## src/rtl/fiber_link_monitor_if.sv

```systemverilog
// fiber_link_monitor_if: fibre receive inputs and fault-status outputs of the link monitor
interface fiber_link_monitor_if #(parameter int CH_NUM = 4);
  logic              time_1us;
  logic              reset_unit;
  logic [CH_NUM-1:0] comm_r;
  logic [CH_NUM-1:0] ch_mask;
  logic [CH_NUM-1:0] link_err;
  logic              any_err;
  logic              first_err_vld;
  logic [3:0]        first_err_ch;
  logic [7:0]        err_event_cnt;
  modport master (
    output time_1us, reset_unit, comm_r, ch_mask,
    input  link_err, any_err, first_err_vld, first_err_ch, err_event_cnt
  );
  modport slave (
    input  time_1us, reset_unit, comm_r, ch_mask,
    output link_err, any_err, first_err_vld, first_err_ch, err_event_cnt
  );
endinterface

```

## src/rtl/fiber_link_monitor.sv

```systemverilog
// fiber_link_monitor: per-channel fibre idle-high timeout detector with masking, recovery,
// first-fault capture and a saturating fault-event counter
module fiber_link_monitor #(
  parameter int CH_NUM     = 4,
  parameter int CNT_W      = 8,
  parameter int TIMEOUT_US = 20,
  parameter int RECOVER_US = 5,
  parameter bit LATCH      = 1'b1
) (
  input logic                clk,
  input logic                rst,
  fiber_link_monitor_if.slave bus
);
  typedef enum logic [1:0] {OK, PEND, FAULT, RECOV} state_e;
  localparam logic [CNT_W-1:0] TO_LAST = CNT_W'(TIMEOUT_US - 1);
  localparam logic [CNT_W-1:0] RC_LAST = CNT_W'(RECOVER_US - 1);
  logic [2:0]        t_q;
  logic [CH_NUM-1:0] c_meta_q, comm_s_q;
  state_e            st_q [CH_NUM];
  state_e            st_d [CH_NUM];
  logic [CNT_W-1:0]  cnt_q [CH_NUM];
  logic [CNT_W-1:0]  cnt_d [CH_NUM];
  logic [CH_NUM-1:0] pf, link_err_d, link_err_q;
  logic              any_err_q, first_vld_q, first_vld_d;
  logic [3:0]        first_ch_q, first_ch_d, pf_idx;
  logic [7:0]        evt_q, evt_d;
  logic              tick;
  // falling edge of the synchronised 1 us strobe
  assign tick = t_q[2] & ~t_q[1];
  always_comb begin
    pf = '0;
    link_err_d = '0;
    for (int i = 0; i < CH_NUM; i++) begin
      st_d[i] = st_q[i];
      cnt_d[i] = cnt_q[i];
      if (bus.reset_unit || bus.ch_mask[i]) begin
        st_d[i] = OK;
        cnt_d[i] = '0;
      end else begin
        case (st_q[i])
          OK: if (comm_s_q[i]) begin
            st_d[i] = PEND;
            cnt_d[i] = '0;
          end
          PEND: if (!comm_s_q[i]) begin
            st_d[i] = OK;
            cnt_d[i] = '0;
          end else if (tick) begin
            st_d[i] = (cnt_q[i] == TO_LAST) ? FAULT : PEND;
            cnt_d[i] = (cnt_q[i] == TO_LAST) ? '0 : cnt_q[i] + CNT_W'(1);
            pf[i] = (cnt_q[i] == TO_LAST);
          end
          FAULT: if (!LATCH && !comm_s_q[i]) begin
            st_d[i] = RECOV;
            cnt_d[i] = '0;
          end
          RECOV: if (comm_s_q[i]) begin
            st_d[i] = FAULT;
            cnt_d[i] = '0;
          end else if (tick) begin
            st_d[i] = (cnt_q[i] == RC_LAST) ? OK : RECOV;
            cnt_d[i] = (cnt_q[i] == RC_LAST) ? '0 : cnt_q[i] + CNT_W'(1);
          end
          default: begin
            st_d[i] = OK;
            cnt_d[i] = '0;
          end
        endcase
      end
      link_err_d[i] = (st_d[i] == FAULT) || (st_d[i] == RECOV);
    end
  end
  always_comb begin
    pf_idx = '0;
    for (int i = CH_NUM - 1; i >= 0; i--) if (pf[i]) pf_idx = 4'(i);
    first_vld_d = bus.reset_unit ? 1'b0 : first_vld_q | (|pf);
    first_ch_d  = bus.reset_unit ? 4'd0 : (!first_vld_q && |pf) ? pf_idx : first_ch_q;
    evt_d       = (|pf && evt_q != 8'hFF) ? evt_q + 8'd1 : evt_q;
  end
  always_ff @(posedge clk) begin
    if (rst) begin
      t_q         <= '0;
      c_meta_q    <= '0;
      comm_s_q    <= '0;
      link_err_q  <= '0;
      any_err_q   <= 1'b0;
      first_vld_q <= 1'b0;
      first_ch_q  <= '0;
      evt_q       <= '0;
      for (int i = 0; i < CH_NUM; i++) begin
        st_q[i]  <= OK;
        cnt_q[i] <= '0;
      end
    end else begin
      t_q         <= {t_q[1:0], bus.time_1us};
      c_meta_q    <= bus.comm_r;
      comm_s_q    <= c_meta_q;
      link_err_q  <= link_err_d;
      any_err_q   <= |link_err_d;
      first_vld_q <= first_vld_d;
      first_ch_q  <= first_ch_d;
      evt_q       <= evt_d;
      st_q        <= st_d;
      cnt_q       <= cnt_d;
    end
  end
  assign bus.link_err      = link_err_q;
  assign bus.any_err       = any_err_q;
  assign bus.first_err_vld = first_vld_q;
  assign bus.first_err_ch  = first_ch_q;
  assign bus.err_event_cnt = evt_q;
endmodule
```

## src/flat_wrapper.sv

```systemverilog
// flat-port wrapper written by rule: the top's interface ports become plain ports
module fiber_link_monitor_flat 
#(
  parameter int CH_NUM     = 4,
  parameter int CNT_W      = 8,
  parameter int TIMEOUT_US = 20,
  parameter int RECOVER_US = 5,
  parameter bit LATCH      = 1'b1
)
  (clk, rst, bus_time_1us, bus_reset_unit, bus_comm_r, bus_ch_mask, bus_link_err, bus_any_err, bus_first_err_vld, bus_first_err_ch, bus_err_event_cnt);
  fiber_link_monitor_if #(.CH_NUM(CH_NUM)) bus_i ();
  input logic clk;
  input logic rst;
  input wire logic [$bits(bus_i.time_1us)-1:0] bus_time_1us;
  input wire logic [$bits(bus_i.reset_unit)-1:0] bus_reset_unit;
  input wire logic [$bits(bus_i.comm_r)-1:0] bus_comm_r;
  input wire logic [$bits(bus_i.ch_mask)-1:0] bus_ch_mask;
  output wire logic [$bits(bus_i.link_err)-1:0] bus_link_err;
  output wire logic [$bits(bus_i.any_err)-1:0] bus_any_err;
  output wire logic [$bits(bus_i.first_err_vld)-1:0] bus_first_err_vld;
  output wire logic [$bits(bus_i.first_err_ch)-1:0] bus_first_err_ch;
  output wire logic [$bits(bus_i.err_event_cnt)-1:0] bus_err_event_cnt;
  assign bus_i.time_1us = bus_time_1us;
  assign bus_i.reset_unit = bus_reset_unit;
  assign bus_i.comm_r = bus_comm_r;
  assign bus_i.ch_mask = bus_ch_mask;
  assign bus_link_err = bus_i.link_err;
  assign bus_any_err = bus_i.any_err;
  assign bus_first_err_vld = bus_i.first_err_vld;
  assign bus_first_err_ch = bus_i.first_err_ch;
  assign bus_err_event_cnt = bus_i.err_event_cnt;
  fiber_link_monitor #(.CH_NUM(CH_NUM), .CNT_W(CNT_W), .TIMEOUT_US(TIMEOUT_US), .RECOVER_US(RECOVER_US), .LATCH(LATCH)) u_core (.clk(clk), .rst(rst), .bus(bus_i));
endmodule
```

## config.mk

```make
export PLATFORM = asap7
export DESIGN_NAME = fiber_link_monitor_flat
export DESIGN_NICKNAME = d
export VERILOG_FILES = /design/src/rtl/fiber_link_monitor_if.sv /design/src/rtl/fiber_link_monitor.sv /design/src/flat_wrapper.sv
export SDC_FILE = /design/constraint.sdc
export NUM_CORES = 1
export LEC_CHECK = 0
export BUFFER_PORTS_ARGS = -buffer_cell BUFx3_ASAP7_75t_R
export CORE_AREA = 1 1 12.1 12.3
export CORNER = BC
export CTS_CLUSTER_DIAMETER = 10
export DETAILED_ROUTE_END_ITERATION = 10
export DIE_AREA = 0 0 13.1 13.3
export PLACE_DENSITY = 0.62
export SYNTH_ARGS = -nofsm -noshare
export SYNTH_HDL_FRONTEND = slang
export SYNTH_SLANG_ARGS = --single-unit
```

## constraint.sdc

```tcl
# times in ps, capacitances in fF
create_clock -name clk -period 290 [get_ports clk]
set_clock_uncertainty 15 [all_clocks]
set_input_delay 58 -clock clk [delete_from_list [all_inputs] [get_ports clk]]
set_output_delay 58 -clock clk [all_outputs]
set_load 0.5 [all_outputs]
```

Word level (Yosys, flattened, before mapping)
Index checks and enable logic that the tools add are counted.

$add $sub $neg: 5. Equal/unequal tests: 37. Multiplexer cells: 88. Bitwise logic cells: 3. Reductions and logical operators: 30.

Operators by type and width (count): $mux 8 (28); $pmux 8 s3 (4); $mux 2 (36); $add 8x1->8 const B (5); $eq 8x3->1 const B (4); $eq 8x5->1 const B (4); $eq 2x2->1 const B (12); $pmux 2 s3 (4); $mux 1 (16); $reduce_and 4->1 (4); $ne 3x1->1 const B (4); $ne 3x3->1 const B (4); $reduce_bool 3->1 (4); $reduce_or 2->1 (5); $eq 2x1->1 const B (4); $logic_not 2->1 (4); $logic_or 1x1->1 (8); $ne 2x1->1 const B (4); $ne 8x8->1 const B (1); $reduce_or 4->1 (2); $logic_and 1x1->1 (2); $and 1x1->1 (1); $logic_not 1->1 (1); $not 1->1 (1); $or 1x1->1 (1).

Flip-flop bits (word level): 69. Input bits: 12. Output and inout port bits: 18. Logic and storage cells: 179.

Longest topological paths before layout
Gate-level depths: netlist (run 1).

Depth in word-level cells: 10. Depth in mapped cells: 7. Depth with buffers taken out: 6.

Worst setup path after synthesis (run 1)
No wires, ideal clock.

Path type: register -> register. From: register u_core.cnt_q[27] (netlist bit). To: register u_core.evt_q[1] (netlist: u_core.bus.err_event_cnt[1]). Data arrival time: 207.9 ps. Required time: 259.8 ps. Slack: 51.9 ps. Cell stages (with the launch flop): 7. Buffers on the path: 0. Clock period less this slack: 238.1 ps. Path through: DFFHQNx1 -> AND4x2 -> AND4x1 -> AND4x2 -> OA31x2 -> AO21x1 -> AND3x2.

Cells in the longest elaborated chain, start to end: 7.

RTL lines: from (decl) (RTL line fiber_link_monitor.sv:21) `logic [CNT_W-1:0] cnt_q [CH_NUM];`; from (signal assigned) (RTL line fiber_link_monitor.sv:104) `cnt_q <= cnt_d;`; $eq 8x5->1 (RTL line fiber_link_monitor.sv:51) `pf[i] = (cnt_q[i] == TO_LAST);`; $mux 1 (RTL line fiber_link_monitor.sv:48) `end else if (tick) begin`; $mux 1 (RTL line fiber_link_monitor.sv:45) `PEND: if (!comm_s_q[i]) begin`; $mux 1 (RTL line fiber_link_monitor.sv:40) `case (st_q[i])`; $mux 1 (RTL line fiber_link_monitor.sv:36) `if (bus.reset_unit || bus.ch_mask[i]) begin`; $reduce_or 4->1 (RTL line fiber_link_monitor.sv:78) `evt_d = (|pf && evt_q != 8'hFF) ? evt_q + 8'd1 : evt_q;`; $logic_and 1x1->1 (RTL line fiber_link_monitor.sv:78); to (signal assigned) (RTL line fiber_link_monitor.sv:102) `evt_q <= evt_d;`; to (decl) (RTL line fiber_link_monitor.sv:26) `logic [7:0] evt_q, evt_d;`.

No other way between the ends. A chain may end at the register's enable or synchronous reset.

Worst setup path after layout (run 1)
From: register u_core.cnt_q[21] (netlist bit). To: register u_core.evt_q[1] (netlist: u_core.bus.err_event_cnt[1]).

The elaborated chain is that of the path after synthesis.

==> results by group, run 1 <==
Logic synthesis
  • Main combinational cell family by area after synthesis: simple AND/OR/NAND/NOR gates
  • Avg Synthesized Cell Area: about 0.12 µm²
  • Top_reg_cell synth: DFFHQNx1
  • Yosys Warn Count: 1
  • Top cell type's share of synthesized area: 36.5%
  • Synth async-reset ratio: 0%
  • Adder-Cell Fraction of Synth Area: 0%
  • Post-synthesis sequential area ratio: 36.5%
  • Largest area contributor in the netlist: DFFHQNx1
  • Synth area leaders: DFFHQNx1 (36%), AND2x2 (4.5%), AND3x1 (4.5%)
  • Simple-Gate Fraction of Synth Area: 32.8%
  • Post-synthesis compound-gate area fraction: 19.0%
  • Register bit total from synthesis: 63
  • Syn Inst Count: 404
  • Xor and xnor area share after synthesis: 4.81%
  • Post-synthesis cell area: 50.4 µm²
  • Synth cell types: 37

Pwr
  • VDD IR max: between 0.004 and 0.005 V
  • Pwr Density: between 10000 and 15000 mW/mm²
  • Power Internal: just over 500 µW
  • Power share of the combinational group: roughly 5.6%
  • NetSw: between 100 and 150 µW
  • Clk pwr share: between 40% and 50%
  • P_leak: 35.4 nW
  • Switching share of power: between 20% and 30%
  • Sequential power share: 51.2%

Place
  • Pre-CTS WS: 41.4 ps
  • Buffers on Ports: 27
  • Detailed Place HPWL: 642 µm
  • Final GP Congestion: 0.517

Setup path
  • Crit path largest cell delay: 49 ps
  • CP max-delay cell: DFFHQNx1
  • Crit path max fanout: 9
  • Worst Path Arrival: 270 ps
  • Critical R2R Launch: u_core.cnt_q[21]$_SDFFE_PP0P_
  • Most used cell, CP: AND4x2
  • Critical Path RT: 314 ps
  • Cell family with most CP delay: simple AND/OR/NAND/NOR gates
  • Reg2Reg Capture Point: u_core.bus.err_event_cnt[1]$_SDFFE_PP0P_
  • Critical path buffers and inverters: 0
  • Crit path kind: reg2reg
  • R2r setup slk: 44 ps
  • Worst r2r path cells: 6
  • Crit path capture type: flop
  • Crit-path cells: AND4x2, AND4x2, AND3x1, OA31x2, AO21x1, AND3x2
  • Setup crit start kind: flop

Cells and area
  • Fraction of layout cells with a size suffix above 1: slightly below 30%
  • Commonest non-fill, non-tap cell in the layout: DFFHQNx1
  • Fillcell total: 632
  • Most frequent cells in the layout: DFFHQNx1 (63), INVx1 (48), BUFx3 (29)
  • Fin nets: 440
  • Number of antenna diodes: 0
  • Fin util: 45.7%
  • Area grow syn2layout: 11.2%

GRT
  • Number of global-route vias before repair: between 3000 and 4000
  • Largest net degree at the start of global routing: 20
  • All-Layer GR Usage: 6.35%
  • Grt ovf: 0
  • First-pass GRT wire length: ~1400 µm

Die
  • Die ar.: 174 µm²
  • Placeable Area: 123 µm²
  • # rows: 41
  • Top-level port count: 30
  • Die Height: 13.3 µm
  • Effective utilization at floorplan: 41.1%
  • Die X: 13.1 µm

STA
  • Slew Viols, Final: 0
  • Final worst-path setup slack: approximately 44 ps
  • RSZ-0062 raised after global routing: no
  • Relative slew slack: around 76%
  • Final Critical Period: 246 ps
  • Worst slew pin tran: 76.4 ps
  • Fin Setup TNS: 0 ps
  • Final setup fails: 0
  • Achievable Freq: 4.06 GHz
  • Fin. Hold Viols: 0
  • Fin crit share: 84.9%

Clocking
  • Reg clk slew, reported paths: 16 ps
  • CTS tree: built
  • CTS H-Tree Depth: 3
  • # clock sinks: 63
  • Clock latency on the worst-skew pair: 46 ps
  • Max Buffers Root-to-Sink: 2
  • CTS Root Cell: BUFx4
  • Post-CTS Setup Bufs: 0
  • Num CTS Buffers: 9
  • PostCTS Resize Cnt: 0
  • Hold Buf Count CTS: 0

Drt
  • Routed len/inst: roughly 1.7 µm
  • First DRT Iteration DRCs: between 90 and 100
  • Via density: 6.76
  • Final ANT Viol Nets: 0
  • Routed wire length: 868 µm
  • Top Metal Used: M5
  • Drt drc: 0
  • Detail Route M4 WL: 66 µm
  • DR WL M3: just under 400 µm
  • M2 wire length: 388 µm
  • Drt pass-1 iters: 3
  • Vias: ~3500

Outcome
  • Status: complete, no violations

Run
  • # Max-Cap Violations: 0

Worst hold path
  • Min-delay worst type: in2reg
  • Hold Path Sink: u_core.c_meta_q[3]$_SDFF_PP0_
  • Hold wc startpoint: bus_comm_r[3]
  • Hold Path Cell Cnt: 2
-- stage by stage --
stage / cells / hold WS, ps / area (µm²) / power (mW)
finish: 515 / 6.61 / 56.0 / 0.650
global route: 515 / 4.14 / 56.0 / 0.667
CTS: 515 / 5.28 / 56.0 / 0.656
detailed placement: 499 / 18.2 / 54.0 / 0.382
global placement: 499 / 18.1 / 54.0 / 0.381
floorplan: 405 / 17.8 / 50.4 / 0.375
-- kinds of logic (layout without fill, tap and decap cells) --
logic type,after synthesis,after routing
AO/OA/AOI/OAI,82,82
buffers and inverters,66,94
AND/OR/NAND/NOR,177,177
XOR/XNOR,15,15
flip-flops,63,63
other,1,2
-- per-layer routing --
metal	track usage, %	vias up
M7	0	-
M4	2.29	19
M5	2.57	0
M2	15.5	1856
M1	-	1456
M3	11.2	149
M6	0	0
-- flip-flops by register name (all words and copies together), names as in the netlist --
signal,count
u_core.cnt_q,32
u_core.st_q,7
u_core.bus.first_err_ch,2
u_core.comm_s_q,4
u_core.c_meta_q,4
u_core.bus.link_err,1
u_core.bus.any_err,1
u_core.t_q,3
u_core.bus.first_err_vld,1
u_core.bus.err_event_cnt,8
-- synth_stat cells, types with 2 or more instances --
master and instances:
DFFHQNx1 63, INVx1 48, AND2x2 26, AND3x1 26, NOR2x1 26, NAND2x1 25, OR3x1 22, OA21x2 18
AO21x1 17, BUFx2 16, OR4x1 15, AND4x1 13, OAI21x1 11, XOR2x2 9, AOI21x1 7, OA211x2 7
AND5x1 6, AO221x1 5, AOI211x1 5, OR2x2 5, XNOR2x2 5, AND4x2 4, AOI22x1 4, AND3x2 3
AO22x1 3, OR5x1 3, NAND3x1 2
-- power groups by stage --
stage	registers, mW	clock network [mW]	logic (mW)
after floorplan	0.343	0	0.0317
after global placement	0.345	0	0.0368
after detailed placement	0.345	0	0.0368
after CTS	0.333	0.285	0.0368
after global routing	0.333	0.296	0.0386
final	0.333	0.280	0.0367
-- worst max path at each step --
stage                                  startpoint                                  endpoint  slack (ps)  depth (start not counted)
floorplan           u_core.cnt_q[27]$_SDFFE_PP0P_  u_core.bus.err_event_cnt[1]$_SDFFE_PP0P_          52                          6
CTS                 u_core.cnt_q[21]$_SDFFE_PP0P_  u_core.bus.err_event_cnt[4]$_SDFFE_PP0P_          45                          6
global placement                   bus_reset_unit  u_core.bus.err_event_cnt[1]$_SDFFE_PP0P_          44                          7
finish              u_core.cnt_q[21]$_SDFFE_PP0P_  u_core.bus.err_event_cnt[1]$_SDFFE_PP0P_          44                          6
detailed placement  u_core.cnt_q[27]$_SDFFE_PP0P_  u_core.bus.err_event_cnt[4]$_SDFFE_PP0P_          41                          6
global route        u_core.cnt_q[21]$_SDFFE_PP0P_  u_core.bus.err_event_cnt[4]$_SDFFE_PP0P_          39                          6
-- cell type report --
cell class / count / area, µm² / share of cell area (%)
Tie cell: 2 / 0.0875 / 0.156
Inverter: 49 / 2.16 / 3.85
Multi-Input combinational cell: 274 / 28.5 / 50.9
Sequential cell: 63 / 18.4 / 32.8
Clock inverter: 1 / 0.0729 / 0.130
Timing Repair Buffer: 29 / 2.54 / 4.53
Clock buffer: 15 / 1.88 / 3.36
Tap cell: 82 / 2.39 / 4.27
(Power assumes the default switching activity.)
==> run 2: changes to the inputs <==
- ABC_AREA: unset -> 1
- CORE_AREA: 1 1 12.1 12.3 -> 1 1 13.4 13.6
- DIE_AREA: 0 0 13.1 13.3 -> 0 0 14.4 14.6
- PLACE_DENSITY: 0.62 -> 0.64
- clock period: 290 -> 205 ps (I/O delays scaled with it)
==> results by group, run 2 <==
Logic synthesis
  • Register bit total from synthesis: 63 (unchanged)
  • Top cell type's share of synthesized area: 29.3% (-7.2 points)
  • Synth cell types: 38 (+2.7%)
  • Avg Synthesized Cell Area: 0.119 µm² (-4.8%)
  • Synth async-reset ratio: 0% (unchanged)
  • Synth area leaders: DFFHQNx1 (29%), NOR2x1 (12%), NAND2x1 (11%)
  • Post-synthesis sequential area ratio: 29.3% (-7.2 points)
  • Most frequent cell after synthesis: NOR2x1
  • Top cells by count, synth: NOR2x1 (85), NAND2x1 (78), INVx1 (71)
  • Post-synthesis cell area: 62.7 µm² (+24%)
  • Syn Inst Count: 528 (+31%)
  • Largest area contributor in the netlist: DFFHQNx1
  • Yosys Warn Count: 1 (unchanged)
  • Top_reg_cell synth: DFFHQNx1

Drt
  • First DRT Iteration DRCs: 86 (-11%)
  • Drt drc: 0 (unchanged)
  • Routed len/inst: 1.45 µm (-14%)
  • Via density: 5.88 (-13%)
  • Final ANT Viol Nets: 0 (unchanged)
  • Drt pass-1 iters: 2 (-1)
  • Vias: 4341 (+25%)
  • Routed wire length: 1070 µm (+23%)

Worst hold path
  • Hold Path Cell Cnt: 4 (+2)
  • Min-delay worst type: in2reg
  • Hold wc startpoint: bus_comm_r[1]
  • Hold Path Sink: u_core.c_meta_q[1]$_SDFF_PP0_

Clocking
  • CTS Root Cell: BUFx4
  • Reg clk slew, reported paths: 18 ps (+2 ps)
  • Clock latency on the worst-skew pair: 47 ps (+2 ps)
  • CTS tree: built
  • CTS H-Tree Depth: 3 (unchanged)
  • # clock sinks: 63 (unchanged)
  • Num CTS Buffers: 9 (unchanged)
  • Max Buffers Root-to-Sink: 2 (unchanged)

STA
  • Relative slew slack: 86.7% (+11 points)
  • Fin. Hold Viols: 0 (unchanged)
  • Fin crit share: 96.9% (+12 points)
  • Final Critical Period: 199 ps (-47.5 ps)
  • Slew Viols, Final: 0 (unchanged)
  • RSZ-0062 raised after global routing: yes
  • Achievable Freq: 5.03 GHz (+24%)
  • Worst slew pin tran: 42.6 ps (-33.8 ps)
  • Final setup fails: 0 (unchanged)

Setup path
  • Setup crit start kind: flop
  • Crit path largest cell delay: 42 ps (-7 ps)
  • CP max-delay cell: DFFHQNx1
  • Reg2Reg Capture Point: u_core.cnt_q[16]$_SDFFE_PP0P_
  • Cell family with most CP delay: simple AND/OR/NAND/NOR gates
  • Worst Path Arrival: 222 ps (-47 ps)
  • Crit-path cells: NAND2x1, INVx1, NAND2x1, NOR2x1, AO21x1, NOR2x1, AO21x1, AND2x2
  • Worst r2r path cells: 8 (+2)
  • Critical path buffers and inverters: 1 (+1)
  • Critical Path RT: 229 ps (-85 ps)
  • Crit path capture type: flop
  • Crit path kind: reg2reg
  • R2r setup slk: 6 ps (-37 ps)
  • Crit path max fanout: 5 (-4)
  • Critical R2R Launch: u_core.cnt_q[19]$_SDFFE_PP0P_

Die
  • Placeable Area: 154 µm² (+25%)
  • Top-level port count: 30 (unchanged)
  • Die ar.: 210 µm² (+21%)
  • Die X: 14.4 µm (+9.9%)
  • # rows: 46 (+12%)
  • Die Height: 14.6 µm (+9.8%)
  • Effective utilization at floorplan: 40.8% (-0.30 points)

Cells and area
  • FF/Latch Area: 18.5 µm² (+0.48%)
  • Commonest non-fill, non-tap cell in the layout: BUFx3
  • Non-Filler Instances: 738 (+43%)
  • Most frequent cells in the layout: BUFx3 (101), NOR2x1 (85), NAND2x1 (78), INVx1 (67), DFFHQNx1 (57)
  • Number of antenna diodes: 0 (unchanged)
  • Fraction of layout cells with a size suffix above 1: 35.9% (+6.6 points)
  • Fillcell total: 775 (+23%)
  • Max reg flops: 32 (unchanged)
  • Largest reg by FF count: u_core.cnt_q
  • Fin util: 49.9% (+4.2 points)
  • Fin nets: 653 (+48%)
  • Area grow syn2layout: 22.2%
  • Multi-input logic area: 39.1 µm² (+37%)

Pwr
  • VDD IR max: 0.00299 V (-30%)
  • Pwr Density: 12800 mW/mm² (+9.9%)
  • Total Power: 978 µW (+50%)
  • P_leak: 54.4 nW (+54%)

Run
  • # Max-Cap Violations: 0 (unchanged)

GRT
  • All-Layer GR Usage: 6.58% (+0.22 points)
  • Grt ovf: 0 (unchanged)
  • Largest net degree at the start of global routing: 17 (-15%)
  • Number of global-route vias before repair: 4164 (+26%)
  • First-pass GRT wire length: 1810 µm (+25%)

Place
  • Detailed Place HPWL: 872 µm (+36%)
  • Buffers on Ports: 27 (unchanged)
  • Placed cells: 694 (+39%)
  • Final GP Congestion: 0.548 (+6.0%)

Outcome
  • Status: complete, no violations
[run 2: changes by cell type in the layout (fill, tap and decap cells not counted), moves of 9 or more]
cell     change
NAND2x1     +53
BUFx3       +72
XOR2x2       +9
OAI21x1     +11
AOI21x1     +19
INVx1       +19
BUFx2       +11
OR3x1       -21
OR4x1       -10
AND3x1      -15
NAND3x1     +16
NOR2x1      +59
[run 2: kinds of logic (layout without fill, tap and decap cells)]
family,after synthesis,after routing,synth area share [%]
xor gates and xnor gates,19,19,4.89
buffers and inverters,97,214,8.42
and+or+nand+nor,257,257,41.2
AOI/OAI and AO/OA,91,91,16.1
other,1,2,0.0698
DFF,63,63,29.3
[run 2: final cells by class]
| type | count | area share [%] |
|---|---|---|
| clock buffers | 15 | 2.61 |
| clock inverters | 1 | 0.0952 |
| inverters | 82 | 5.24 |
| multi-input cells | 367 | 51.0 |
| flip-flops and latches | 63 | 24.1 |
| well taps | 92 | 3.50 |
| tie cells | 2 | 0.114 |
| repair buffers | 116 | 13.3 |
[run 2: routing by layer]
metal / wire length [µm] / vias up / track usage [%] / share of wire [%]
M7: 0 / - / 0 / 0
M6: 0 / 0 / 0 / 0
M5: 24 / 0 / 2.13 / 2.2
M4: 63 / 22 / 1.93 / 5.9
M3: 528 / 133 / 13.2 / 49
M2: 455 / 2314 / 14.7 / 42
M1: - / 1872 / - / -
[run 2: worst reg2reg max path, stage by stage (launching register included)]
cell and delay, ps:
DFFHQNx1 42, NAND2x1 16, INVx1 9, NAND2x1 14, NOR2x1 17, AO21x1 23
NOR2x1 24, AO21x1 17, AND2x2 14
[run 2: per-stage QoR]
stage	setup slack, ps	TNS, ps	instance area [µm²]	hold WS (ps)
3_3_place_gp	2.07	0	71.9	18.0
6_report	6.31	0	76.6	11.9
5_1_grt	-1.99	-7.07	76.6	9.15
2_1_floorplan	-3.68	-3.68	62.7	17.8
4_1_cts	1.61	0	74.7	0.423
3_5_place_dp	-1.77	-7.24	71.9	18.2
[run 2: power breakdown]
part           leakage (nW)  internal [mW]  switching [mW]  total, mW
Sequential             10.6          0.466         0.00400      0.470
Clock                  1.73          0.250           0.173      0.423
Combinational          42.1         0.0373          0.0472     0.0846
Total                  54.4          0.753           0.224      0.978
[run 2: worst max-delay path by stage]
| stage | from | to | slack, ps | cells past startpoint |
|---|---|---|---|---|
| global placement | bus_reset_unit | u_core.bus.err_event_cnt[4]$_SDFFE_PP0P_ | 2 | 9 |
| finish | u_core.cnt_q[19]$_SDFFE_PP0P_ | u_core.cnt_q[16]$_SDFFE_PP0P_ | 6 | 8 |
| floorplan | u_core.comm_s_q[0]$_SDFF_PP0_ | u_core.cnt_q[28]$_SDFFE_PP0P_ | -4 | 7 |
| detailed placement | bus_reset_unit | u_core.bus.err_event_cnt[4]$_SDFFE_PP0P_ | -2 | 9 |
| global route | u_core.cnt_q[19]$_SDFFE_PP0P_ | u_core.bus.err_event_cnt[2]$_SDFFE_PP0P_ | -2 | 9 |
| CTS | u_core.comm_s_q[0]$_SDFF_PP0_ | u_core.bus.err_event_cnt[4]$_SDFFE_PP0P_ | 2 | 9 |
[run 2: repair_timing]
item                                    CTS  global route
gates resized for setup                   0            13
endpoints found under the setup margin    0            13
setup buffers                             0            17
endpoints found under the hold margin     5             1
hold buffers                             10             1
